### src/rtl/scan_job_scheduler.sv
// scan_job_scheduler: queues scan jobs and splits each into CHUNK_BYTES engine runs; watchdog enabled by SCAN_WDOG_EN
module scan_job_scheduler #(
  parameter int ADDR_W      = 32,
  parameter int LEN_W       = 32,
  parameter int TAG_W       = 8,
  parameter int CHUNK_BYTES = 1048576,
  parameter int JOB_DEPTH   = 4,
  parameter int CNT_W       = 16,
  parameter int WDOG_CYCLES = 1048576
) (
  input  logic              clk,
  input  logic              nrst,
  input  logic              job_valid,
  output logic              job_ready,
  input  logic [ADDR_W-1:0] job_base_addr,
  input  logic [LEN_W-1:0]  job_len_bytes,
  input  logic [10:0]       job_d_model,
  input  logic              job_get_norm,
  input  logic [TAG_W-1:0]  job_tag,
  output logic              eng_start,
  output logic [ADDR_W-1:0] eng_start_addr,
  output logic [ADDR_W-1:0] eng_end_addr,
  output logic [10:0]       eng_d_model,
  output logic              eng_get_norm,
  input  logic              eng_done,
  output logic              eng_abort,
  output logic              cmp_valid,
  output logic [TAG_W-1:0]  cmp_tag,
  output logic [1:0]        cmp_status,
  output logic [CNT_W-1:0]  cmp_chunks,
  output logic              busy
);
  localparam int PW = $clog2(JOB_DEPTH);
  localparam int QW = ADDR_W + LEN_W + 11 + 1 + TAG_W;
  localparam logic [LEN_W-1:0] CHUNK_L = LEN_W'(CHUNK_BYTES);
  localparam logic [ADDR_W:0] ADDR_SPAN = {1'b1, {ADDR_W{1'b0}}};
  typedef enum logic [2:0] {IDLE, CHECK, ISSUE, WAIT, COMPLETE} state_t;
  state_t state, next_state;
  logic [QW-1:0] q_mem [JOB_DEPTH];
  logic [PW-1:0] wr_ptr, rd_ptr;
  logic [PW:0] q_cnt;
  logic push, pop;
  logic [ADDR_W-1:0] base_r, cur_addr, addr_next;
  logic [LEN_W-1:0] len_r, remaining, cur_run, rem_next;
  logic [10:0] dm_r;
  logic gn_r;
  logic [TAG_W-1:0] tag_r;
  logic [CNT_W-1:0] chunk_cnt;
  logic [1:0] status_r;
  logic dm_ok, range_err, wd_expire;

  function automatic logic [LEN_W-1:0] run_of(input logic [LEN_W-1:0] rem);
    return rem < CHUNK_L ? rem : CHUNK_L;
  endfunction

  function automatic logic [ADDR_W-1:0] end_of(input logic [ADDR_W-1:0] a, input logic [LEN_W-1:0] rem);
    return a + ADDR_W'(run_of(rem)) - ADDR_W'(1);
  endfunction

  assign job_ready = q_cnt != (PW+1)'(JOB_DEPTH);
  assign push = job_valid && job_ready;
  assign pop = state == IDLE && q_cnt != '0;
  assign busy = state != IDLE || q_cnt != '0;
  assign cur_run = run_of(remaining);
  assign rem_next = remaining - cur_run;
  assign addr_next = cur_addr + ADDR_W'(cur_run);
  assign dm_ok = dm_r inside {11'd128, 11'd256, 11'd384, 11'd512, 11'd768, 11'd1024};
  assign range_err = ({1'b0, base_r} + (ADDR_W+1)'(len_r)) > ADDR_SPAN;
  assign cmp_tag = tag_r;
  assign cmp_status = status_r;
  assign cmp_chunks = chunk_cnt;

`ifdef SCAN_WDOG_EN
  localparam int WW = $clog2(WDOG_CYCLES + 1);
  logic [WW-1:0] wd_cnt;
  assign wd_expire = state == WAIT && !eng_done && wd_cnt == WW'(WDOG_CYCLES - 1);
  // WAIT-cycle counter, restarted on every issue
  always_ff @(posedge clk or negedge nrst)
    if (!nrst) wd_cnt <= '0;
    else if (state == ISSUE) wd_cnt <= '0;
    else if (state == WAIT) wd_cnt <= wd_cnt + WW'(1);
`else
  assign wd_expire = WDOG_CYCLES < 0;
`endif

  // job queue storage, written on accepted offers
  always_ff @(posedge clk)
    if (push) q_mem[wr_ptr] <= {job_base_addr, job_len_bytes, job_d_model, job_get_norm, job_tag};

  // queue pointers and occupancy
  always_ff @(posedge clk or negedge nrst)
    if (!nrst) begin
      wr_ptr <= '0;
      rd_ptr <= '0;
      q_cnt <= '0;
    end else begin
      wr_ptr <= wr_ptr + PW'(push);
      rd_ptr <= rd_ptr + PW'(pop);
      q_cnt <= q_cnt + (PW+1)'(push) - (PW+1)'(pop);
    end

  // state register
  always_ff @(posedge clk or negedge nrst)
    if (!nrst) state <= IDLE;
    else state <= next_state;

  // next-state logic
  always_comb begin
    next_state = state;
    case (state)
      IDLE:     next_state = pop ? CHECK : IDLE;
      CHECK:    next_state = (!dm_ok || range_err || len_r == '0) ? COMPLETE : ISSUE;
      ISSUE:    next_state = WAIT;
      WAIT:     next_state = eng_done ? (rem_next == '0 ? COMPLETE : ISSUE) : wd_expire ? COMPLETE : WAIT;
      COMPLETE: next_state = IDLE;
      default:  next_state = IDLE;
    endcase
  end

  // state-decoded pulses
  always_comb begin
    eng_start = state == ISSUE;
    cmp_valid = state == COMPLETE;
    eng_abort = wd_expire;
  end

  // working registers, run bookkeeping and held engine command
  always_ff @(posedge clk or negedge nrst)
    if (!nrst) begin
      {base_r, len_r, dm_r, gn_r, tag_r} <= '0;
      cur_addr <= '0;
      remaining <= '0;
      chunk_cnt <= '0;
      status_r <= '0;
      eng_start_addr <= '0;
      eng_end_addr <= '0;
      eng_d_model <= '0;
      eng_get_norm <= 1'b0;
    end else begin
      if (pop) {base_r, len_r, dm_r, gn_r, tag_r} <= q_mem[rd_ptr];
      if (state == CHECK) begin
        status_r <= !dm_ok ? 2'b01 : range_err ? 2'b10 : 2'b00;
        chunk_cnt <= '0;
        cur_addr <= base_r;
        remaining <= len_r;
        if (next_state == ISSUE) begin
          eng_start_addr <= base_r;
          eng_end_addr <= end_of(base_r, len_r);
          eng_d_model <= dm_r;
          eng_get_norm <= gn_r;
        end
      end
      if (state == WAIT && eng_done) begin
        chunk_cnt <= &chunk_cnt ? chunk_cnt : chunk_cnt + CNT_W'(1);
        cur_addr <= addr_next;
        remaining <= rem_next;
        if (rem_next != '0) begin
          eng_start_addr <= addr_next;
          eng_end_addr <= end_of(addr_next, rem_next);
        end
      end else if (wd_expire) status_r <= 2'b11;
    end
endmodule

### config.mk
export PLATFORM = ihp-sg13g2
export DESIGN_NAME = scan_job_scheduler
export DESIGN_NICKNAME = d
export VERILOG_FILES = /design/src/rtl/scan_job_scheduler.sv
export SDC_FILE = /design/constraint.sdc
export NUM_CORES = 1
export LEC_CHECK = 0
export BUFFER_PORTS_ARGS = -buffer_cell sg13g2_buf_2
export CAP_MARGIN = 20
export CORE_UTILIZATION = 30
export CTS_BUF_LIST = sg13g2_buf_16
export CTS_CLUSTER_DIAMETER = 80
export CTS_CLUSTER_SIZE = 6
export DETAILED_ROUTE_END_ITERATION = 7
export GPL_ROUTABILITY_DRIVEN = 0
export GPL_TIMING_DRIVEN = 0
export PLACE_DENSITY = 0.57
export SLEW_MARGIN = 20
export SYNTH_ARGS = -nofsm -noshare
export SYNTH_HDL_FRONTEND = slang
export SYNTH_SLANG_ARGS = --single-unit
### constraint.sdc
create_clock -name clk -period 3.12 [get_ports clk]
set_clock_uncertainty 0.1 [all_clocks]
set_input_delay 0.936 -clock clk [delete_from_list [all_inputs] [get_ports clk]]
set_output_delay 0.936 -clock clk [all_outputs]
set_load 0.02 [all_outputs]
==> summary.txt, run 1 <==
Run status
  • Status: finished with violations
  • Failing checks: max-fanout violations, negative setup slack

Drt
  • Vias: 32041
  • DR pass1 iterations: 5
  • Starting DRT DRC Count: 2288
  • WL Metal2: 92200 microns
  • Routed Antenna Nets: 0
  • Drt drc: 0
  • WL final: 187000 microns
  • Wire length per cell: 37.5 microns
  • Uppermost layer routed: Metal5
  • Vias per Instance: 6.42
  • Metal4 Routed Length: 11100 microns
  • Metal3 wire length: 83400 microns

Timing
  • Fin crit period: 3.85 ns
  • Slew headroom: 77.6%
  • Fin crit share: 124%
  • Fmax: 260 MHz
  • RSZ-0062 raised after global routing: yes
  • Min Hold Slack: 0.170 ns
  • Final Slew Violations: 0
  • # setup viols final: 81
  • Max-fanout violation count: 1
  • Final Hold Fails: 0
  • Final WS setup: -0.733 ns
  • Least-Margin Pin Slew: 0.561 ns

Pwr
  • Pwr Total: 0.0440 W
  • Leakage: 8830 nW
  • PD cells: 535 nW/um^2
  • Peak supply drop: 13.3 mV

Finish
  • Fin nets: 5058
  • Most common cell after layout, fill and taps aside: buf_1
  • Fillers: 13242
  • Ant diodes: 0
  • Share of post-route cells with drive strength above 1: 15.2%
  • Number of cells in the finished layout apart from fillers: 4992
  • Commonest non-fill, non-tap cells in the layout: buf_1 (766), dfrbpq_1 (563), mux2_1 (434)
  • Fin area: 82300 sq um
  • Area grow syn2layout: 26.7%

Global routing
  • Largest net degree at the start of global routing: 17
  • GR Overflow Total: 0
  • Gr usage total: 9.42%
  • Initial antenna violation count: 0
  • First-pass GRT wire length: 265000 microns
  • Vias in the first global route: 32409

Floorplan
  • Starting Density: 30.3%
  • Die Y: 500 microns
  • Die X: 500 microns
  • TAP cells: 0
  • I/O pins: 195
  • Core area: 214000 sq um
  • Cell Rows: 122
  • Die area: 250000 sq um

Placed design
  • Placed cell area: 71200 sq um
  • HPWL after DPL: 148000 microns
  • Setup slack at placement: -2.27 ns
  • Port bufs: 193
  • Placed cells: 4573

Worst setup path
  • Worst Path Max Fanout: 7
  • Critical path required time: 3.26 ns
  • Critical Path Slowest Stage Cell: dfrbpq_1
  • Max stage delay on crit path: 0.18 ns
  • Crit Path Class: flip-flop to flip-flop
  • CP arrival: 3.99 ns
  • Worst setup EP type: flip-flop
  • Most used cell, CP: buf_1
  • CP startpoint kind: flip-flop

Clock tree
  • Root Driver: buf_16
  • CTS buffer count: 123
  • CTS HTree Levels: 4
  • Worst-skew pair later-pin latency: 0.36 ns
  • Max Root-Sink Buffers: 3
  • TritonCTS clock tree: built
  • Clock net sink count: 588
  • CTS clock-pin slew for the worst setup and hold paths: 0.02 ns

Synthesis
  • Syn avg cell area: 17.2 sq um
  • Cell Area, Synth: 64900 sq um
  • #FFs+latches synth: 588
  • Count of cell types in the netlist: 37
  • Sequential area share after synthesis: 44.4%
  • Warnings, synthesis: 1
  • Syn Inst Count: 3773

Run
  • Max_cap viols: 0

Hold path
  • Worst min path class: flip-flop to flip-flop
-- critical path: cells and delay by family, from the launching register on --
| kind | cells | cell delay [ns] |
|---|---|---|
| buffers and inverters | 12 | 1.20 |
| and+or+nand+nor | 7 | 0.78 |
| muxes | 2 | 0.26 |
| DFF | 1 | 0.18 |
| xor gates and xnor gates | 2 | 0.28 |
| AOI/OAI and AO/OA | 7 | 0.94 |
-- state kept, by name, summed over array words and instances, names as in the netlist, 16 cells and up --
name / cells
cmp_chunks: 16
eng_start_addr: 32
cur_addr: 32
eng_end_addr: 32
base_r: 32
len_r: 32
q_mem: 336
remaining: 32
-- timing repair --
item	CTS	global route
resized for setup	396	104
setup endpoints to repair	125	97
pin swaps	174	123
hold buffers	0	0
setup buffers	274	94
-- final cells by class --
| type | count | area [sq um] | area share [%] |
|---|---|---|---|
| clock inverter | 18 | 169 | 0.205 |
| inverter | 158 | 887 | 1.08 |
| buffer | 418 | 4120 | 5.00 |
| clock buffer | 129 | 5850 | 7.11 |
| multi-input combinational | 2547 | 31800 | 38.6 |
| timing repair buffer | 797 | 8210 | 9.98 |
| tie | 337 | 2450 | 2.97 |
| sequential | 588 | 28900 | 35.1 |
-- cell usage after synthesis, drive strengths merged --
master | instances | area [sq um]
a21o | 46 | 584
a21oi | 182 | 1660
a221oi | 98 | 1420
a22oi | 107 | 1160
and2 | 75 | 680
and3 | 20 | 254
and4 | 12 | 174
buf | 478 | 4080
dfrbpq | 588 | 28800
inv | 158 | 860
mux2 | 437 | 7930
mux4 | 84 | 3200
nand2 | 289 | 2100
nand2b | 50 | 454
nand3 | 100 | 907
nand3b | 15 | 191
nand4 | 53 | 577
nor2 | 242 | 1760
nor2b | 32 | 290
nor3 | 70 | 671
nor4 | 41 | 490
o21ai | 310 | 2810
or2 | 41 | 372
or3 | 21 | 267
or4 | 15 | 218
tiehi | 1 | 7.26
tielo | 1 | 7.26
xnor2 | 163 | 2370
xor2 | 44 | 639
-- cells by family (layout without fill, tap and decap cells) --
group | count (synthesis) | after routing | synth area share [%]
AND/OR/NAND/NOR | 1076 | 1076 | 14.5
AO/OA/AOI/OAI | 743 | 743 | 11.8
buffers and inverters | 636 | 1520 | 7.61
flip-flops | 588 | 588 | 44.4
multiplexers | 521 | 521 | 17.1
XOR/XNOR | 207 | 207 | 4.63
other | 2 | 337 | 0.0224
-- per-stage QoR --
step | setup TNS (ns) | utilization, %
floorplan | -0.854 | -
global placement | -475.90 | 32.3
detailed placement | -162.89 | 33.2
CTS | -38.72 | 38.0
global route | -56.59 | 38.4
finish | -44.26 | 38.4
-- final timing paths --
| kind | end | cells after the start | slack [ns] | startpoint |
|---|---|---|---|---|
| worst max-delay path | eng_end_addr[30] | 30 | -0.73 | remaining[21] |
| worst min-delay path | eng_d_model[2] | 1 | 0.17 | eng_d_model[2] |
| worst max register to register | eng_end_addr[30] | 30 | -0.73 | remaining[21] |
| worst min register to register | eng_d_model[2] | 1 | 0.17 | eng_d_model[2] |
| max in group asynchronous | cur_addr[22] | 7 | 0.65 | nrst |
| min in group asynchronous | dm_r[3] | 3 | 1.12 | nrst |
-- per-layer routing --
| layer | up-vias | global-route usage, % |
|---|---|---|
| Metal5 | - | 0 |
| Metal4 | 37 | 0.721 |
| Metal3 | 1151 | 15.4 |
| Metal2 | 15038 | 22.2 |
| Metal1 | 15815 | - |
-- power by group --
group,total (W),switching (W),internal [W]
logic,0.0189,0.0103,0.00858
registers,0.0164,0.00123,0.0151
clock network,0.00875,0.00272,0.00603
Note: power is estimated with default switching activity, not from simulation.
==> run 2: changes to the inputs <==
ABC_AREA = 1   (was not set)
==> run 2 against run 1 <==
  * The flow still finishes with violations (max-fanout violations, negative setup slack)
  * Setup slack got worse by 0.22 ns
  * Hold slack got worse by 0.0010 ns
  * Die area fell by 9.0%
  * Clock-buffer cell count did not move
  * Largest cell class is now sequential cells
==> summary.txt, run 2 <==
Run status
  • Status: finished with violations (unchanged)
  • Failing checks: max-fanout violations, negative setup slack (unchanged)

Global routing
  • GR Overflow Total: 0 (unchanged)
  • Vias in the first global route: 31730 (was 32409)
  • Gr usage total: 9.39% (was 9.42%)
  • Largest net degree at the start of global routing: 17 (unchanged)
  • Initial antenna violation count: 1 (was 0)
  • First-pass GRT wire length: 242000 microns (was 265000 microns)

Floorplan
  • Core area: 194000 sq um (was 214000 sq um)
  • Die Y: 477 microns (was 500 microns)
  • Die area: 228000 sq um (was 250000 sq um)
  • Die X: 477 microns (was 500 microns)
  • Starting Density: 30.3% (about the same)
  • Cell Rows: 116 (was 122)
  • I/O pins: 195 (unchanged)
  • TAP cells: 0 (unchanged)

Synthesis
  • Yosys top cell by area: dfrbpq_1 (unchanged)
  • Sequential area share after synthesis: 49.1% (was 44.4%)
  • #FFs+latches synth: 588 (unchanged)
  • Dominant synthesized flop cell: dfrbpq_1 (unchanged)
  • Largest cells by area after synthesis: dfrbpq_1 (49%), o21ai_1 (13%), nand2_1 (9.9%) (was dfrbpq_1 (44%), mux2_1 (12%), mux4_1 (4.9%))
  • Syn Inst Count: 4140 (was 3773)
  • Count of cell types in the netlist: 37 (unchanged)
  • Cell Area, Synth: 58700 sq um (was 64900 sq um)
  • Top cell type's share of synthesized area: 49.1% (was 44.4%)
  • Commonest cells post-synth: o21ai_1 (813), nand2_1 (800), dfrbpq_1 (588) (was dfrbpq_1 (588), mux2_1 (437), buf_1 (349))
  • Syn avg cell area: 14.2 sq um (was 17.2 sq um)
  • Top-count cell post-synth: o21ai_1 (was dfrbpq_1)
  • Warnings, synthesis: 1 (unchanged)

Hold path
  • Hold path cells: 1 (unchanged)
  • Hold Path End: eng_d_model[2] (unchanged)
  • Hold path start: eng_d_model[2] (unchanged)
  • Worst min path class: flip-flop to flip-flop (unchanged)

Timing
  • # setup viols final: 86 (was 81)
  • Final Slew Violations: 0 (unchanged)
  • Least-Margin Pin Slew: 1.00 ns (was 0.561 ns)
  • Final Hold Fails: 0 (unchanged)
  • Min Hold Slack: 0.169 ns (was 0.170 ns)
  • Fin crit period: 4.07 ns (was 3.85 ns)
  • Max-fanout violation count: 1 (unchanged)
  • Fmax: 246 MHz (was 260 MHz)
  • Fin crit share: 130% (was 124%)
  • RSZ-0062 raised after global routing: yes (unchanged)
  • Slew headroom: 60.0% (was 77.6%)
  • Final WS setup: -0.951 ns (was -0.733 ns)

Finish
  • Largest Register: q_mem (unchanged)
  • Commonest non-fill, non-tap cells in the layout: buf_1 (816), o21ai_1 (813), nand2_1 (724) (was buf_1 (766), dfrbpq_1 (563), mux2_1 (434))
  • Most common cell after layout, fill and taps aside: buf_1 (unchanged)
  • Number of cells in the finished layout apart from fillers: 5447 (was 4992)
  • Ant diodes: 0 (unchanged)
  • Area grow syn2layout: 29.0% (was 26.7%)
  • Fin nets: 5517 (was 5058)
  • Share of post-route cells with drive strength above 1: 13.0% (was 15.2%)
  • Post-layout util: 39.1% (was 38.4%)
  • Max reg flops: 336 (unchanged)

Clock tree
  • CTS clock-pin slew for the worst setup and hold paths: 0.02 ns (about the same)
  • Root Driver: buf_16 (unchanged)
  • Clock net sink count: 588 (unchanged)
  • Max Root-Sink Buffers: 3 (unchanged)
  • CTS HTree Levels: 4 (unchanged)
  • Worst-skew pair later-pin latency: 0.37 ns (was 0.36 ns)
  • CTS Hold Buffers Added: 0 (unchanged)
  • TritonCTS clock tree: built (unchanged)
  • CTS buffer count: 117 (was 123)

Worst setup path
  • R2r startpoint: remaining[21] (unchanged)
  • Worst setup EP type: flip-flop (unchanged)
  • Crit Path Class: flip-flop to flip-flop (unchanged)
  • Worst r2r path cells: 41 (was 30)
  • Reg-to-Reg End: eng_end_addr[24] (was eng_end_addr[30])
  • R2r setup slk: -0.95 ns (was -0.73 ns)
  • Worst Path Max Fanout: 4 (was 7)
  • CP arrival: 4.19 ns (was 3.99 ns)
  • Critical Path Slowest Stage Cell: o21ai_1 (was dfrbpq_1)
  • Most used cell, CP: nand2_2 (was buf_1)
  • Max stage delay on crit path: 0.20 ns (was 0.18 ns)
  • Critical path required time: 3.24 ns (was 3.26 ns)
  • CP startpoint kind: flip-flop (unchanged)

Placed design
  • Placed cells: 4913 (was 4573)
  • Port bufs: 193 (unchanged)
  • HPWL after DPL: 130000 microns (was 148000 microns)

Pwr
  • PD cells: 533 nW/um^2 (was 535 nW/um^2)
  • Leakage: 7820 nW (was 8830 nW)
  • Peak supply drop: 43.4 mV (was 13.3 mV)
  • Pwr Total: 0.0404 W (was 0.0440 W)

Drt
  • Drt drc: 0 (unchanged)
  • Starting DRT DRC Count: 1788 (was 2288)
  • WL final: 169000 microns (was 187000 microns)
  • Routed Antenna Nets: 0 (unchanged)
  • DR pass1 iterations: 5 (unchanged)
  • Vias per Instance: 5.85 (was 6.42)
  • Vias: 31854 (was 32041)
  • Wire length per cell: 31.1 microns (was 37.5 microns)

Run
  • Max_cap viols: 0 (unchanged)
-- run 2: cell types whose count changed in the layout (fill, tap and decap cells not counted), moves of 48 or more --
cell | previous run | this run
buf_2 | 306 | 242
a221oi_1 | 98 | 1
nand2_1 | 262 | 724
xnor2_1 | 163 | 67
o21ai_1 | 310 | 813
buf_1 | 766 | 816
inv_1 | 156 | 476
mux4_1 | 84 | 0
and2_1 | 66 | 18
nor2_1 | 207 | 259
mux2_1 | 434 | 37
nand2_2 | 27 | 143
-- run 2: how the worst max path moves through the flow --
stage / from / slack (ns) / depth (start not counted) / end
2_1_floorplan: remaining[21] / -0.32 / 42 / eng_end_addr[28]
3_3_place_gp: nrst / -1.71 / 1 / cmp_tag[0]
3_5_place_dp: remaining[28] / -1.53 / 43 / eng_end_addr[30]
4_1_cts: base_r[1] / -0.71 / 40 / eng_start_addr[13]
5_1_grt: remaining[28] / -1.22 / 41 / eng_end_addr[24]
6_report: remaining[21] / -0.95 / 41 / eng_end_addr[24]
-- run 2: repair_timing --
| action | in CTS | in global routing |
|---|---|---|
| resized for setup | 197 | 122 |
| pin swaps | 83 | 107 |
| endpoints found under the setup margin | 98 | 109 |
| setup buffers | 378 | 99 |
| endpoints found under the hold margin | 0 | 0 |
-- run 2: cell families (layout without fill, tap and decap cells) --
group	count (synthesis)	count (layout)	synth area share (%)
mux	37	37	1.14
flops	588	588	49.1
compound gates	1142	1142	18.1
xor+xnor	109	109	2.70
other cells	2	337	0.0247
buf+inv	781	1753	8.85
simple gates	1481	1481	20.1
-- run 2: final cells by class --
| cell class | instances | area (sq um) |
|---|---|---|
| plain buffers | 280 | 2610 |
| clock buffers | 129 | 5850 |
| clock inverters | 8 | 50.8 |
| fillers | 12279 | 118000 |
| inverters | 486 | 2690 |
| multi-input cells | 2769 | 25200 |
| flip-flops and latches | 588 | 28800 |
| tie cells | 337 | 2450 |
| repair buffers | 850 | 7990 |
-- run 2: metal layers --
layer | global-route usage [%] | vias to the layer above | wire length, microns
Metal2 | 21.3 | 14781 | 81600
Metal3 | 16.2 | 886 | 79900
Metal4 | 0.459 | 15 | 7640
Metal5 | 0 | - | 88
Metal1 | - | 16172 | -
-- run 2: power breakdown --
part	switching (W)	internal, W	total, W
logic	0.00996	0.00575	0.0157
registers	0.00107	0.0148	0.0159
clock network	0.00274	0.00599	0.00874
total	0.0138	0.0266	0.0404
-- run 2: through the flow --
step	setup WS, ns	TNS [ns]	instance area [sq um]
finish	-0.951	-55.84	75700
global route	-1.22	-84.19	75700
CTS	-0.708	-52.22	74600
detailed placement	-1.53	-94.55	64800
global placement	-1.71	-419.78	63000
floorplan	-0.321	-1.97	61200
-- run 2: worst max-delay path, delay by kind of cell, from the launching register on --
| kind | cells | cell delay (ns) |
|---|---|---|
| buf+inv | 7 | 0.51 |
| compound gates | 6 | 0.71 |
| flops | 1 | 0.18 |
| simple gates | 28 | 2.43 |
==> run 3: changes to the inputs <==
BUFFER_PORTS_ARGS = -buffer_cell sg13g2_buf_4   (was -buffer_cell sg13g2_buf_2)
==> run 3 against run 2 <==
  * The flow still finishes with violations (max-fanout violations, negative setup slack)
  * Flip-flop and latch count unchanged
  * First-iteration DRC count increased by 3.6%
  * Sequential power barely moved
  * Largest cell class unchanged
  * Via count down 1.3%
  * Global-route usage fell by 0.091 points
  * Die area did not move
  * Design area increased by 0.73%
  * Final cell count down 0.68%
  * Hold slack improved by 0.0037 ns
  * Core utilization is 0.29 points higher
  * Maximum frequency shrank 1.5%
  * Register-to-register slack lost 0.06 ns
==> summary.txt, run 3 (synthesis results as in run 2) <==
Run status
  • Status: finished with violations (unchanged)
  • Failing checks: max-fanout violations, negative setup slack (unchanged)

Worst setup path
  • Worst Path Max Fanout: 5 (was 4)
  • CP arrival: 4.25 ns (was 4.19 ns)
  • Max stage delay on crit path: 0.20 ns (about the same)
  • Worst r2r path cells: 48 (was 41)
  • Most used cell, CP: buf_1 (was nand2_2)
  • R2r setup slk: -1.01 ns (was -0.95 ns)
  • Crit Path Class: flip-flop to flip-flop (unchanged)
  • R2r startpoint: remaining[21] (unchanged)
  • Critical path required time: 3.24 ns (about the same)
  • Reg-to-Reg End: eng_end_addr[1] (was eng_end_addr[24])
  • CP startpoint kind: flip-flop (unchanged)
  • Worst setup EP type: flip-flop (unchanged)
  • Critical Path Slowest Stage Cell: dfrbpq_2 (was o21ai_1)
  • Worst Setup SP: remaining[21] (unchanged)

Finish
  • Most common cell after layout, fill and taps aside: o21ai_1 (was buf_1)
  • Ant diodes: 0 (unchanged)
  • Max reg flops: 336 (unchanged)
  • Area grow syn2layout: 30.0% (was 29.0%)
  • Commonest non-fill, non-tap cells in the layout: o21ai_1 (813), buf_1 (784), nand2_1 (733) (was buf_1 (816), o21ai_1 (813), nand2_1 (724))
  • Fin nets: 5479 (was 5517)
  • Largest Register: q_mem (unchanged)
  • Fin area: 76300 sq um (was 75700 sq um)
  • Share of post-route cells with drive strength above 1: 12.7% (was 13.0%)
  • Number of cells in the finished layout apart from fillers: 5410 (was 5447)

Timing
  • Final WS setup: -1.01 ns (was -0.951 ns)
  • Max-fanout violation count: 1 (unchanged)
  • Slew headroom: 58.0% (was 60.0%)
  • Fin crit period: 4.13 ns (was 4.07 ns)
  • Fmax: 242 MHz (was 246 MHz)
  • RSZ-0062 raised after global routing: yes (unchanged)
  • Fin crit share: 132% (was 130%)
  • Final Slew Violations: 0 (unchanged)
  • Least-Margin Pin Slew: 1.05 ns (was 1.00 ns)
  • Final Hold Fails: 0 (unchanged)
  • # setup viols final: 89 (was 86)

Floorplan
  • Die X: 477 microns (unchanged)
  • Die area: 228000 sq um (unchanged)
  • TAP cells: 0 (unchanged)
  • Starting Density: 30.3% (unchanged)
  • Core area: 194000 sq um (unchanged)
  • Cell Rows: 116 (unchanged)
  • Die Y: 477 microns (unchanged)
  • I/O pins: 195 (unchanged)

Global routing
  • Initial antenna violation count: 0 (was 1)
  • Gr usage total: 9.29% (was 9.39%)
  • First-pass GRT wire length: 240000 microns (was 242000 microns)
  • Vias in the first global route: 31361 (was 31730)
  • Largest net degree at the start of global routing: 17 (unchanged)
  • GR Overflow Total: 0 (unchanged)

Drt
  • Vias per Instance: 5.81 (was 5.85)
  • Wire length per cell: 31.2 microns (was 31.1 microns)
  • Starting DRT DRC Count: 1853 (was 1788)
  • WL final: 169000 microns (about the same)
  • DR pass1 iterations: 5 (unchanged)
  • Routed Antenna Nets: 0 (unchanged)
  • Drt drc: 0 (unchanged)
  • Vias: 31442 (was 31854)

Clock tree
  • TritonCTS clock tree: built (unchanged)
  • Max Root-Sink Buffers: 3 (unchanged)
  • CTS HTree Levels: 4 (unchanged)
  • CTS clock-pin slew for the worst setup and hold paths: 0.03 ns (was 0.02 ns)
  • Worst-skew pair later-pin latency: 0.38 ns (was 0.37 ns)
  • Root Driver: buf_16 (unchanged)
  • Clock net sink count: 588 (unchanged)
  • CTS buffer count: 119 (was 117)

Pwr
  • PD cells: 530 nW/um^2 (was 533 nW/um^2)
  • Pwr Total: 0.0404 W (about the same)
  • Leakage: 7810 nW (was 7820 nW)
  • Peak supply drop: 23.5 mV (was 43.4 mV)

Placed design
  • Placed cell area: 65800 sq um (was 64800 sq um)
  • HPWL after DPL: 131000 microns (was 130000 microns)
  • Port bufs: 193 (unchanged)
  • Placed cells: 4912 (was 4913)

Run
  • Max_cap viols: 0 (unchanged)

Hold path
  • Hold path start: eng_d_model[0] (was eng_d_model[2])
  • Hold path cells: 1 (unchanged)
  • Worst min path class: flip-flop to flip-flop (unchanged)
  • Hold Path End: eng_d_model[0] (was eng_d_model[2])
## run 3: stage by stage
| step | setup slack, ns | TNS (ns) | utilization, % | hold WS [ns] |
|---|---|---|---|---|
| final | -1.01 | -50.19 | 39.4 | 0.173 |
| after CTS | -0.690 | -45.27 | 38.8 | 0.176 |
| after global placement | -0.979 | -66.23 | 33.1 | 0.167 |
| after global routing | -1.21 | -78.81 | 39.4 | 0.180 |
| after floorplan | -0.321 | -1.97 | - | 0.168 |
| after detailed placement | -1.50 | -94.35 | 34.0 | 0.170 |
## run 3: power by group
part           switching, W  internal, W
registers           0.00112       0.0148
logic               0.00981      0.00589
clock network       0.00273      0.00600
## run 3: final cells by class
type,count,area (sq um)
fillers,12254,117000
flip-flops and latches,588,28800
multi-input cells,2769,25100
repair buffers,811,8650
clock buffers,129,5850
inverters,486,2700
plain buffers,279,2540
tie cells,337,2450
clock inverters,11,87.1
## run 3: timing repair
| item | CTS | global route |
|---|---|---|
| endpoints found under the setup margin | 116 | 112 |
| pin swaps | 80 | 94 |
| resized for setup | 195 | 92 |
| setup buffers | 290 | 158 |
| hold buffers | 0 | 0 |
## run 3: worst max path at each step
stage,endpoint,cells past startpoint
after floorplan,eng_end_addr[28],42
after CTS,eng_end_addr[28],42
after global placement,eng_end_addr[30],40
final,eng_end_addr[1],48
after detailed placement,eng_start_addr[1],37
after global routing,eng_end_addr[28],43
## run 3: routing by layer
layer   wire length [microns]  vias up  GRT usage [%]
Metal5                     75        -              0
Metal4                   6880       14          0.382
Metal3                  78800      836           15.9
Metal2                  83100    14497           21.4
Metal1                      -    16095              -
## run 3: worst max-delay path: cells and delay by family, from the launching register on
family	cells	cell delay [ns]
compound gates	1	0.08
flops	1	0.20
simple gates	11	1.00
xor+xnor	1	0.08
buf+inv	35	2.50
